### src/rtl/arbitro_pkg.sv
// Shared constants and helpers for the arbitro_rr input-to-output FIFO arbiter.
package arbitro_pkg;

   localparam int unsigned MODE_RR        = 0;
   localparam int unsigned MODE_PRIO      = 1;
   localparam int unsigned MAX_WORD_WIDTH = 64;

   function automatic int unsigned clog2(input int unsigned n);
      int unsigned r;
      r = 0;
      for (int unsigned i = 0; i < 32; i++) begin
         if ((32'd1 << i) < n) r = i + 1;
      end
      return r;
   endfunction

   function automatic int unsigned dest_field(input logic [MAX_WORD_WIDTH-1:0] word,
                                              input int unsigned lsb,
                                              input int unsigned width);
      logic [MAX_WORD_WIDTH-1:0] shifted;
      logic [31:0]               mask;
      shifted = word >> lsb;
      mask    = (32'd1 << width) - 32'd1;
      return shifted[31:0] & mask;
   endfunction

endpackage

### src/rtl/arbitro_pick.sv
// Combinational picker: one-hot grant of the first requester at or after `start`
// (round-robin) or the lowest requester (priority mode).
module arbitro_pick import arbitro_pkg::*; #(
   parameter int unsigned NumReq   = 4,
   parameter int unsigned IdxWidth = clog2(NumReq)
) (
   input  logic [NumReq-1:0]   req,
   input  logic [IdxWidth-1:0] start,
   input  logic                prio_mode,
   output logic [NumReq-1:0]   gnt,
   output logic [IdxWidth-1:0] gnt_idx,
   output logic                any
);

   logic [IdxWidth-1:0] cand;

   always_comb begin
      gnt     = '0;
      gnt_idx = '0;
      any     = 1'b0;
      cand    = '0;
      for (int unsigned k = 0; k < NumReq; k++) begin
         cand = prio_mode ? IdxWidth'(k) : IdxWidth'((32'(start) + k) % NumReq);
         if (!any && req[cand]) begin
            any       = 1'b1;
            gnt[cand] = 1'b1;
            gnt_idx   = cand;
         end
      end
   end

endmodule

### src/rtl/arbitro_rr.sv
// Arbiter moving head words from NUM_IN input FIFOs to NUM_OUT output FIFOs.
// Optional per-output push counters enabled by defining ARBITRO_PUSH_CNT_EN.
module arbitro_rr import arbitro_pkg::*; #(
   parameter int unsigned NUM_IN     = 4,
   parameter int unsigned NUM_OUT    = 4,
   parameter int unsigned DATA_WIDTH = 12,
   parameter int unsigned DEST_LSB   = 8,
   parameter int unsigned DEST_WIDTH = 2,
   parameter int unsigned MODE       = 0,
   parameter int unsigned CNT_WIDTH  = 8
) (
   input  logic                           clk,
   input  logic                           reset,
   input  logic [NUM_IN-1:0]              empty,
   input  logic [NUM_IN*DATA_WIDTH-1:0]   fifo_data,
   input  logic [NUM_OUT-1:0]             almost_full,
   output logic [NUM_IN-1:0]              pop,
   output logic [NUM_OUT-1:0]             push,
   output logic [DATA_WIDTH-1:0]          data_out,
   output logic [clog2(NUM_IN)-1:0]       grant_idx,
   output logic                           idle,
   output logic [NUM_OUT*CNT_WIDTH-1:0]   push_cnt
);

   localparam int unsigned IdxW = clog2(NUM_IN);

   if (DEST_WIDTH != clog2(NUM_OUT)) begin : g_bad_dest
      $error("arbitro_rr: DEST_WIDTH must equal clog2(NUM_OUT)");
   end
   if (DATA_WIDTH > MAX_WORD_WIDTH || DEST_LSB + DEST_WIDTH > DATA_WIDTH) begin : g_bad_word
      $error("arbitro_rr: destination field does not fit in the word");
   end
   if (MODE != MODE_RR && MODE != MODE_PRIO) begin : g_bad_mode
      $error("arbitro_rr: MODE must be 0 or 1");
   end

   typedef enum logic [0:0] {StIdle, StXfer} state_e;

   state_e                  state_q, state_d;
   logic [NUM_IN-1:0]       pop_q, pop_d;
   logic [NUM_OUT-1:0]      push_q, push_d;
   logic [DATA_WIDTH-1:0]   data_q, data_d;
   // The last grant doubles as the round-robin pointer.
   logic [IdxW-1:0]         grant_q, grant_d;
   logic                    ptr_vld_q, ptr_vld_d;

   logic [DATA_WIDTH-1:0]     word [NUM_IN];
   logic [DEST_WIDTH-1:0]     dest [NUM_IN];
   logic [MAX_WORD_WIDTH-1:0] ext;
   logic [NUM_IN-1:0]         elig, gnt;
   logic [IdxW-1:0]           start, gnt_idx;
   logic                      any;

   // An input popped last cycle shows a stale head, so it sits out one cycle.
   always_comb begin
      ext = '0;
      for (int unsigned i = 0; i < NUM_IN; i++) begin
         word[i]                = fifo_data[i*DATA_WIDTH +: DATA_WIDTH];
         ext                    = '0;
         ext[DATA_WIDTH-1:0]    = word[i];
         dest[i]                = DEST_WIDTH'(dest_field(ext, DEST_LSB, DEST_WIDTH));
         elig[i]                = !empty[i] && !almost_full[dest[i]] && !pop_q[i];
      end
   end

   // Until the first grant after reset, search starts at input 0 inclusive.
   assign start = ptr_vld_q ? IdxW'((32'(grant_q) + 32'd1) % NUM_IN) : '0;

   arbitro_pick #(
      .NumReq   (NUM_IN),
      .IdxWidth (IdxW)
   ) u_pick (
      .req       (elig),
      .start     (start),
      .prio_mode (MODE == MODE_PRIO),
      .gnt       (gnt),
      .gnt_idx   (gnt_idx),
      .any       (any)
   );

   always_comb begin
      state_d   = state_q;
      pop_d     = any ? gnt : '0;
      push_d    = '0;
      data_d    = data_q;
      grant_d   = grant_q;
      ptr_vld_d = ptr_vld_q | any;
      for (int unsigned o = 0; o < NUM_OUT; o++) begin
         push_d[o] = any && (dest[gnt_idx] == DEST_WIDTH'(o));
      end
      if (any) begin
         data_d  = word[gnt_idx];
         grant_d = gnt_idx;
      end
      unique case (state_q)
         StIdle: if (any)  state_d = StXfer;
         StXfer: if (!any) state_d = StIdle;
         default:          state_d = StIdle;
      endcase
   end

   always_ff @(posedge clk or negedge reset) begin
      if (!reset) begin
         state_q   <= StIdle;
         pop_q     <= '0;
         push_q    <= '0;
         data_q    <= '0;
         grant_q   <= '0;
         ptr_vld_q <= 1'b0;
      end else begin
         state_q   <= state_d;
         pop_q     <= pop_d;
         push_q    <= push_d;
         data_q    <= data_d;
         grant_q   <= grant_d;
         ptr_vld_q <= ptr_vld_d;
      end
   end

   assign pop       = pop_q;
   assign push      = push_q;
   assign data_out  = data_q;
   assign grant_idx = grant_q;
   assign idle      = (state_q == StIdle);

`ifdef ARBITRO_PUSH_CNT_EN
   for (genvar o = 0; o < NUM_OUT; o++) begin : g_cnt
      logic [CNT_WIDTH-1:0] cnt_q;
      always_ff @(posedge clk or negedge reset) begin
         if (!reset)         cnt_q <= '0;
         else if (push_q[o]) cnt_q <= cnt_q + CNT_WIDTH'(1);
      end
      assign push_cnt[o*CNT_WIDTH +: CNT_WIDTH] = cnt_q;
   end
`else
   assign push_cnt = '0;
`endif

endmodule

### config.mk
export PLATFORM = ihp-sg13g2
export DESIGN_NAME = arbitro_rr
export DESIGN_NICKNAME = d
export VERILOG_FILES = /design/src/rtl/arbitro_pkg.sv /design/src/rtl/arbitro_pick.sv /design/src/rtl/arbitro_rr.sv
export SDC_FILE = /design/constraint.sdc
export NUM_CORES = 1
export LEC_CHECK = 0
export BUFFER_PORTS_ARGS = -buffer_cell sg13g2_buf_2
export CORE_MARGIN = 22
export CORE_UTILIZATION = 45
export CTS_CLUSTER_DIAMETER = 40
export DETAILED_ROUTE_END_ITERATION = 12
export PLACE_DENSITY_LB_ADDON = 0.05
export SYNTH_ARGS = -nofsm -noshare
export SYNTH_HDL_FRONTEND = slang
export SYNTH_SLANG_ARGS = --single-unit
### constraint.sdc
create_clock -name clk -period 2.1 [get_ports clk]
set_input_delay 0.525 -clock clk [delete_from_list [all_inputs] [get_ports clk]]
set_output_delay 0.525 -clock clk [all_outputs]
set_load 0.02 [all_outputs]
-- Yosys cells after proc, flatten, opt, wreduce, memory -nomap -nowiden
Cells that the tools add are included.
- bitwise gates (word level): 6
- equality and inequality tests: 3
- add/subtract/negate cells: 4
- magnitude comparators: 13
- multiplexer cells: 45
- reduce and logical (&&, ||, !) cells: 35
- operator list (kind ; count):
    binary-select mux 12 bit (select 2 bit) ; 1
    less-than comparator 2 x 3 -> 1 bit (second input constant) ; 8
    2-to-1 mux 12 bit ; 2
    2-to-1 mux 4 bit ; 5
    logical AND 1 bit ; 19
    2-to-1 mux 1 bit ; 17
    binary-select mux 1 bit (select 2 bit) ; 8
    logical NOT 1 bit ; 15
    2-to-1 mux 2 bit ; 7
    bitwise OR 4 bit ; 3
    demux 1 bit (select 2 bit) ; 4
    greater-or-equal comparator 2 x 1 -> 1 bit (second input constant) ; 4
    adder 2 x 1 -> 2 bit (second input constant) ; 2
    adder 2 bit (second input constant) ; 2
    binary-select mux 2 bit (select 2 bit) ; 1
    equality test 2 bit (second input constant) ; 2
    greater-or-equal comparator 3 bit (second input constant) ; 1
    inverter 2 -> 3 bit ; 1
    equality test 2 x 1 -> 1 bit (second input constant) ; 1
    logical NOT 2 bit ; 1
    inverter 1 bit ; 1
    bitwise OR 1 bit ; 1
- input port bits: 58
- flip-flop bits (word level): 24
- output and inout bits: 55
- word-level logic and storage cells: 112

-- Longest topological paths before layout
Gate-level depths: netlist of run 1.
- depth in word-level cells: 23
- mapped depth: 12

-- Hierarchy
Synthesis of run 1 repeated with hierarchy kept, for this count alone.
- cell total of the unflattened synthesis: 211
- area total of the unflattened synthesis: 3449.0 µm²
- by module, submodules not included (module ; instances ; cells an instance ; area an instance (µm²)):
    arbitro_rr ; 1 ; 129 ; 2641.8
    arbitro_pick ; 1 ; 82 ; 807.3

-- Worst setup path after synthesis of run 1
Ideal clock, no wire load.
- path type: in2reg
- start point: input port fifo_data[45]
- end point: register push_q[0] (netlist: push[0])
- arrival: 1.950 ns
- required time: 1.970 ns
- path slack: 0.020 ns
- stages on the path: 10
- cells stage by stage: mux2_1 -> or4_1 -> and2_1 -> mux4_1 -> a221oi_1 -> buf_2 -> mux2_1 -> buf_8 -> mux4_1 -> nor3_1
- word-level cells in the longest chain between the ends: 23
- elaborated cells on any way between the ends: 33
- those cells by class: 21 x mux; 1 x bitwise; 11 x reduce/logical
- RTL lines (item ; RTL line ; source):
    start: declaration ; arbitro_rr.sv:15 ; input logic [NUM_IN*DATA_WIDTH-1:0] fifo_data,
    binary-select mux 1 bit (select 2 bit) ; arbitro_rr.sv:62 ; elig[i] = !empty[i] && !almost_full[dest[i]] && !pop_q[i];
    2-to-1 mux 1 bit (not written as such) ; arbitro_rr.sv:62 ;
    logical NOT 1 bit ; arbitro_rr.sv:62 ;
    logical AND 1 bit (2 in series) ; arbitro_rr.sv:62 ;
    binary-select mux 1 bit (select 2 bit) ; arbitro_pick.sv:24 ; if (!any && req[cand]) begin
    2-to-1 mux 1 bit (not written as such) ; arbitro_pick.sv:24 ;
    2-to-1 mux 1 bit ; arbitro_pick.sv:24 ;
    logical NOT 1 bit ; arbitro_pick.sv:24 ;
    [6 not listed] ; - ;
    logical AND 1 bit ; arbitro_pick.sv:24 ;
    2-to-1 mux 2 bit ; arbitro_pick.sv:24 ;
    inverter 2 -> 3 bit (not written as such) ; arbitro_rr.sv:89 ; push_d[o] = any && (dest[gnt_idx] == DEST_WIDTH'(o));
    binary-select mux 2 bit (select 2 bit) ; arbitro_rr.sv:89 ;
    2-to-1 mux 2 bit (not written as such) (2 in series) ; arbitro_rr.sv:89 ;
    logical NOT 2 bit ; arbitro_rr.sv:89 ;
    logical AND 1 bit * ; arbitro_rr.sv:89 ;
    net push_d[0] ; arbitro_rr.sv:41 ; logic [NUM_OUT-1:0] push_q, push_d;
    end signal: assignment ; arbitro_rr.sv:113 ; push_q <= push_d;
    end: declaration ; arbitro_rr.sv:41 ;
The timed path passes the listed nets; every way through them passes the cells marked *. The select of a mux whose other input is x is not followed.
A chain may end at the register's enable or synchronous reset.

-- Final worst setup path of run 1
- start point: input port fifo_data[45]
- end point: register data_q[5] (netlist: data_out[5])
- word-level cells in the longest chain between the ends: 21
- elaborated cells on any way between the ends: 31
- those cells by class: 21 x mux; 1 x bitwise; 9 x reduce/logical
- RTL lines (item ; RTL line ; source):
    binary-select mux 1 bit (select 2 bit) * ; arbitro_rr.sv:62 ;
    2-to-1 mux 1 bit (not written as such) * ; arbitro_rr.sv:62 ;
    logical NOT 1 bit * ; arbitro_rr.sv:62 ;
    logical AND 1 bit * (2 in series) ; arbitro_rr.sv:62 ;
    binary-select mux 1 bit (select 2 bit) ; arbitro_pick.sv:24 ;
    2-to-1 mux 1 bit (not written as such) ; arbitro_pick.sv:24 ;
    2-to-1 mux 1 bit ; arbitro_pick.sv:24 ;
    logical NOT 1 bit ; arbitro_pick.sv:24 ;
    [3 not listed] ; - ;
    logical AND 1 bit ; arbitro_pick.sv:24 ;
    2-to-1 mux 1 bit ; arbitro_pick.sv:24 ;
    logical NOT 1 bit ; arbitro_pick.sv:24 ;
    logical AND 1 bit ; arbitro_pick.sv:24 ;
    2-to-1 mux 2 bit ; arbitro_pick.sv:24 ;
    inverter 2 -> 3 bit (not written as such) ; arbitro_rr.sv:92 ; data_d = word[gnt_idx];
    binary-select mux 12 bit (select 2 bit) ; arbitro_rr.sv:92 ;
    2-to-1 mux 12 bit (not written as such) (2 in series) ; arbitro_rr.sv:92 ;
    end signal: assignment ; arbitro_rr.sv:114 ; data_q <= data_d;
    end: declaration ; arbitro_rr.sv:42 ; logic [DATA_WIDTH-1:0] data_q, data_d;
Every way passes the cells marked *; elsewhere a longest branch is shown, timed or not. The select of a mux whose other input is x is not followed.

==> impl_metrics.toml, run 1 <==
[cells_and_area]
n_fill_cell = 469
layout_common_cells = "buf_2, buf_1, inv_1"
syn_to_final_growth_pct = 34.3
diodes = 0
drive_gt1_share_pct = 24.6
final_nets = 483
post-route-util_pct = 62.0
final_common_cell = "buf_2"

[floorplanning]
rows = 24
die_area_um2 = 18700
core_area_um2 = 8400
die_y_um = 137
die_w_um = 137
initial_core_util_pct = 46.2
nWellTaps = 0
pin_count = 113

[sta]
period_minus_slack_ns = 2.05
setup_viol = 0
clock_skew_ns = 0.00410
timing.final.ws_setup_ns = 0.0529
drv_fanout = 0
finalCritPeriodShare_pct = 97.5
fin_tns_setup_ns = 0
whs_ns = 0.302
worst_pin_slew_ns = 0.289
drv_slew = 0
slew_headroom_pct = 88.5
hold_viol = 0
fmax_ghz = 0.488

[synth]
postSynthCellCount = 273
yosysTopAreaCellShare_pct = 30.3
yosys.area.top_type = "dfrbpq_1"
ys_types = 29
ys_warn_count = 1
ys_seq_area_share_pct = 30.3
postSynthRegisterBits = 24
synth_top_flop_cell = "dfrbpq_1"
synth_area_um2 = 3880
avgSynthCellArea_um2 = 14.2
synthTopCellsByArea = "dfrbpq_1, mux2_1, buf_1"

[clocking]
cts_buffer_depth = 2
numCtsBuffers = 5
cts_tree = "built"
cts_root_buf = "buf_4"
clkTransAtPathRegs_ns = 0.05
htreeDepth = 2
clock_sinks = 24
insertion_delay_ns = 0.19

[global_routing]
grt_pass1_vias = 2364
gr-total-overflow = 0
antenna_found_initial = 0
grt.total_usage_pct = 7.46
grt_pass1_wl_um = 15700
grt_max_degree = 9

[detailed_routing]
avgViaCountPerCell = 5.36
wl_per_cell_um = 24.5
highest_layer = "Metal4"
drt_pass1_iterations = 4
vias = 2266
routed-wl-metal3_um = 4750
drt_iter0_drc = 119
routed_wl_um = 10400
ant_nets = 0
dr_wl_metal4_um = 126
remaining_drc_errors = 0
wl_metal2_um = 5490

[run_status]
outcome = "finished clean"

[worst_setup_path]
crit_required_ns = 2.17
regToRegStartpoint = "ptr_vld_q"
crit_family = "compound AO/OA/AOI/OAI gates"
r2r.worst_path.cells = 11
crit_chain = "buf_8 > mux2_1 > or4_1 > and2_1 > buf_2 > mux2_1 > a221oi_1 > a22oi_1 > buf_4 > buf_4 > buf_1 > mux2_1 > o21ai_1"
cp_slowest_cell = "or4_1"
cp_common_cell = "mux2_1"
ff2ff_setup_slack_ns = 0.21
worst-path-max-fanout = 5
max_stage_delay_ns = 0.22
timing.rr.end = "data_out[5]"
end_kind = "flip-flop"
crit_buf_inv = 5
crit_cells = 13
cp.arrival_ns = 2.11
startpoint_type = "primary input"
crit_type = "primary input to flip-flop"

[placement]
port_buffers = 80
dpl_worst_slack_ns = -0.168
gp_congestion = 0.561
hpwlAfterDp_um = 8930

[worst_hold_path]
hp-start = "data_out[0]"
hold_depth = 2
min_path_type = "flip-flop to flip-flop"
whs_endpoint = "data_out[0]"

[run]
drv_cap = 0

[power_and_ir_drop]
p_leak_nw = 227
power_density_nw_per_um2 = 576
peakVddDrop_uv = 9640
## area by class of cell
type                       instances  area [um^2]  share of cell area (%)
inverter                          34          185                    3.55
sequential                        24         1180                    22.6
tie                               32          232                    4.46
clock buffer                       5         72.6                    1.39
multi-input combinational        166         2110                    40.5
timing repair buffer             162         1440                    27.6
## state kept, by name, summed over array words and instances (netlist names)
signal / count
ptr_vld_q: 1
pop: 4
state_q: 1
push: 4
data_out: 12
grant_idx: 2
## synth_stat cells, drive strengths merged, types with 3 or more instances
| cell type | instances |
|---|---|
| a221oi | 20 |
| mux2 | 25 |
| buf | 48 |
| nand2b | 8 |
| a21oi | 5 |
| inv | 34 |
| o21ai | 13 |
| nand4 | 3 |
| or2 | 4 |
| and3 | 5 |
| nand3 | 9 |
| nand2 | 11 |
| nor3 | 20 |
| a22oi | 6 |
| a21o | 4 |
| and2 | 6 |
| dfrbpq | 24 |
| mux4 | 8 |
| nor2 | 13 |
## layer usage
metal   vias to the layer above  GRT usage [%]
Metal3                       26           12.3
Metal1                     1231              -
Metal2                     1009           18.2
Metal5                        -              0
Metal4                        0              0
## per-stage QoR
step | std cells | power, mW | area [um^2]
finish | 423 | 3.00 | 5210
global route | 423 | 3.19 | 5210
CTS | 415 | 2.93 | 5100
detailed placement | 410 | 2.75 | 5030
global placement | 410 | 2.73 | 5030
floorplan | 304 | 2.26 | 4110
## cells by family after synthesis
family          count (synthesis)  share of synthesized area [%]
compound gates                 48                           14.7
buf+inv                        82                           15.4
flops                          24                           30.3
mux                            33                           19.5
other cells                     1                          0.187
simple gates                   85                           19.9
## power by group
group	internal [mW]	switching, mW
combinational	0.930	0.887
clock	0.0878	0.0941
sequential	0.922	0.0782
total	1.94	1.06
## tightest hold or removal path: cells and delay by family, from the launching register on
family,cells,cell delay [ns]
DFF,1,0.18
buffers and inverters,1,0.03
AOI/OAI and AO/OA,1,0.06
## how the worst max path moves through the flow
stage	from	end	slack, ns
2_1_floorplan	fifo_data[45]	push[0]	0.02
6_report	fifo_data[45]	data_out[5]	0.05
4_1_cts	fifo_data[45]	push[2]	0.03
3_3_place_gp	fifo_data[45]	push[2]	-0.11
5_1_grt	fifo_data[20]	data_out[7]	-0.01
3_5_place_dp	fifo_data[45]	push[2]	-0.17
## repair_timing
action,4_1_cts,5_1_grt
gates resized for setup,0,7
endpoints found under the setup margin,0,13
setup buffers,0,8
hold buffers,0,0
(Power assumes the default switching activity.)
==> run 2, diff against run 1 <==
Settings changed: GPL_TIMING_DRIVEN set to 0.
==> run 2 against run 1 <==
  * The run now ends with setup timing unresolved
  * Setup slack lost 0.13 ns
  * First-iteration DRC count grew 51%
  * Clock skew grew 0.0071 ns
  * Combinational power grew 16%
==> impl_metrics.toml, run 2 (synthesis gave the netlist of run 1 again) <==
[run_status]
outcome = "finished with violations"
violations = "setup timing"

[worst_setup_path]
timing.rr.end = "data_out[11]"
critPathLaunch = "fifo_data[8]"
crit_buf_inv = 7
crit_chain = "buf_16 > mux4_1 > buf_1 > nor3_2 > buf_1 > mux4_1 > a221oi_1 > buf_2 > a22oi_1 > buf_8 > buf_16 > buf_16 > mux2_1 > a221oi_1"
cp.arrival_ns = 2.22
crit_type = "primary input to flip-flop"
worst-path-max-fanout = 8
r2r.worst_path.cells = 14
startpoint_type = "primary input"
crit_cells = 14
crit_required_ns = 2.15
crit_family = "buffers and inverters"
end_kind = "flip-flop"
cp_common_cell = "buf_16"
critical_path.endpoint = "data_out[11]"
cp_slowest_cell = "mux4_1"
regToRegStartpoint = "ptr_vld_q"
max_stage_delay_ns = 0.25
ff2ff_setup_slack_ns = 0.06

[floorplanning]
die_w_um = 137
die_area_um2 = 18700
initial_core_util_pct = 46.2
rows = 24
nWellTaps = 0
pin_count = 113
core_area_um2 = 8400
die_y_um = 137

[sta]
period_minus_slack_ns = 2.18
hold_viol = 0
clock_skew_ns = 0.0112
finalCritPeriodShare_pct = 104
setup_viol = 12
fmax_ghz = 0.459
worst_pin_slew_ns = 0.266
drv_slew = 0
drv_fanout = 0
timing.final.ws_setup_ns = -0.0791
whs_ns = 0.306
slew_headroom_pct = 89.4
rsz0062_at_grt = "true"

[power_and_ir_drop]
power_density_nw_per_um2 = 577
sequentialPowerShare_pct = 30.1
p_leak_nw = 209
clockPowerShare_pct = 5.6
peakVddDrop_uv = 12500
combPwrFrac_pct = 64.2
p_int_mw = 2.14
switching_share_pct = 35.1
p_sw_mw = 1.16
p_total_mw = 3.29

[clocking]
htreeDepth = 2
clock_sinks = 24
cts_hold_buffers = 0
numCtsBuffers = 5
cts_tree = "built"
clkTransAtPathRegs_ns = 0.04
cts_root_buf = "buf_4"
cts_buffer_depth = 2
insertion_delay_ns = 0.19

[run]
drv_cap = 0

[detailed_routing]
drt_pass1_iterations = 4
remaining_drc_errors = 0
avgViaCountPerCell = 5.43
drt_iter0_drc = 180
vias = 2433
routed_wl_um = 11400
wl_per_cell_um = 25.5
ant_nets = 0

[cells_and_area]
syn_to_final_growth_pct = 47.1
final_common_cell = "buf_1"
fin_cells = 448
drive_gt1_share_pct = 27.5
stdcell_area_um2 = 5710
layout_common_cells = "buf_1, buf_2, inv_1"
diodes = 0
final_nets = 508
largest_reg_flops = 12

[global_routing]
grt.total_usage_pct = 7.74
antenna_found_initial = 0
grt_pass1_wl_um = 16200
grt_pass1_vias = 2283
grt_max_degree = 9
gr-total-overflow = 0

[placement]
dpl_worst_slack_ns = -0.528
port_buffers = 80
hpwlAfterDp_um = 8980
gp_congestion = 0.561
dp.cells = 400
place_area_um2 = 4950

[worst_hold_path]
min_path_type = "flip-flop to flip-flop"
run 2: cell type report:
type	count	area, um^2
inverter	34	185
tie	32	232
multi-input combinational	166	2160
buffer	47	403
fill	422	2700
timing repair buffer	140	1480
sequential	24	1180
clock buffer	5	72.6
run 2: worst min path at each step:
| stage | start | endpoint | slack [ns] | cells after the start |
|---|---|---|---|---|
| after CTS | data_out[6] | data_out[6] | 0.30 | 2 |
| after detailed placement | data_out[6] | data_out[6] | 0.29 | 2 |
| after floorplan | ptr_vld_q | pop[0] | 0.32 | 1 |
| after global routing | data_out[4] | data_out[4] | 0.32 | 2 |
| after global placement | data_out[6] | data_out[6] | 0.29 | 2 |
| final | data_out[10] | data_out[10] | 0.31 | 2 |
run 2: power groups by stage:
| stage | registers (mW) | clock network [mW] | logic, mW |
|---|---|---|---|
| 2_1_floorplan | 1.11 | 0 | 1.16 |
| 3_3_place_gp | 0.995 | 0 | 1.69 |
| 3_5_place_dp | 0.999 | 0 | 1.75 |
| 4_1_cts | 0.992 | 0.191 | 1.92 |
| 5_1_grt | 1.01 | 0.204 | 2.26 |
| 6_report | 0.993 | 0.185 | 2.12 |
run 2: layer usage:
layer,vias to the layer above,global-route usage (%),routed length (um)
Metal5,-,0,0
Metal4,0,0,525
Metal2,1054,19.7,6020
Metal3,96,12.2,4900
Metal1,1283,-,-
run 2: worst reg2reg max path, stage by stage (launching register included):
cell      delay, ns
dfrbpq_1       0.19
buf_1          0.16
nand2b_1       0.08
buf_1          0.16
nor4_1         0.15
a22oi_1        0.14
nor4_2         0.18
a221oi_1       0.07
buf_2          0.13
a22oi_1        0.13
buf_8          0.11
buf_16         0.07
buf_16         0.07
mux2_1         0.16
a221oi_1       0.09
run 2: timing repair:
item / CTS / global route
setup buffers: 15 / 29
setup endpoints to repair: 16 / 17
gates resized for setup: 22 / 27
pin swaps: 6 / 15
run 2: metrics by stage:
stage / util (%) / setup TNS, ns
finish: 67.9 / -0.613
CTS: 62.7 / -0.0587
global placement: 57.5 / -4.20
floorplan: - / 0
detailed placement: 58.9 / -7.39
global route: 67.9 / -1.79
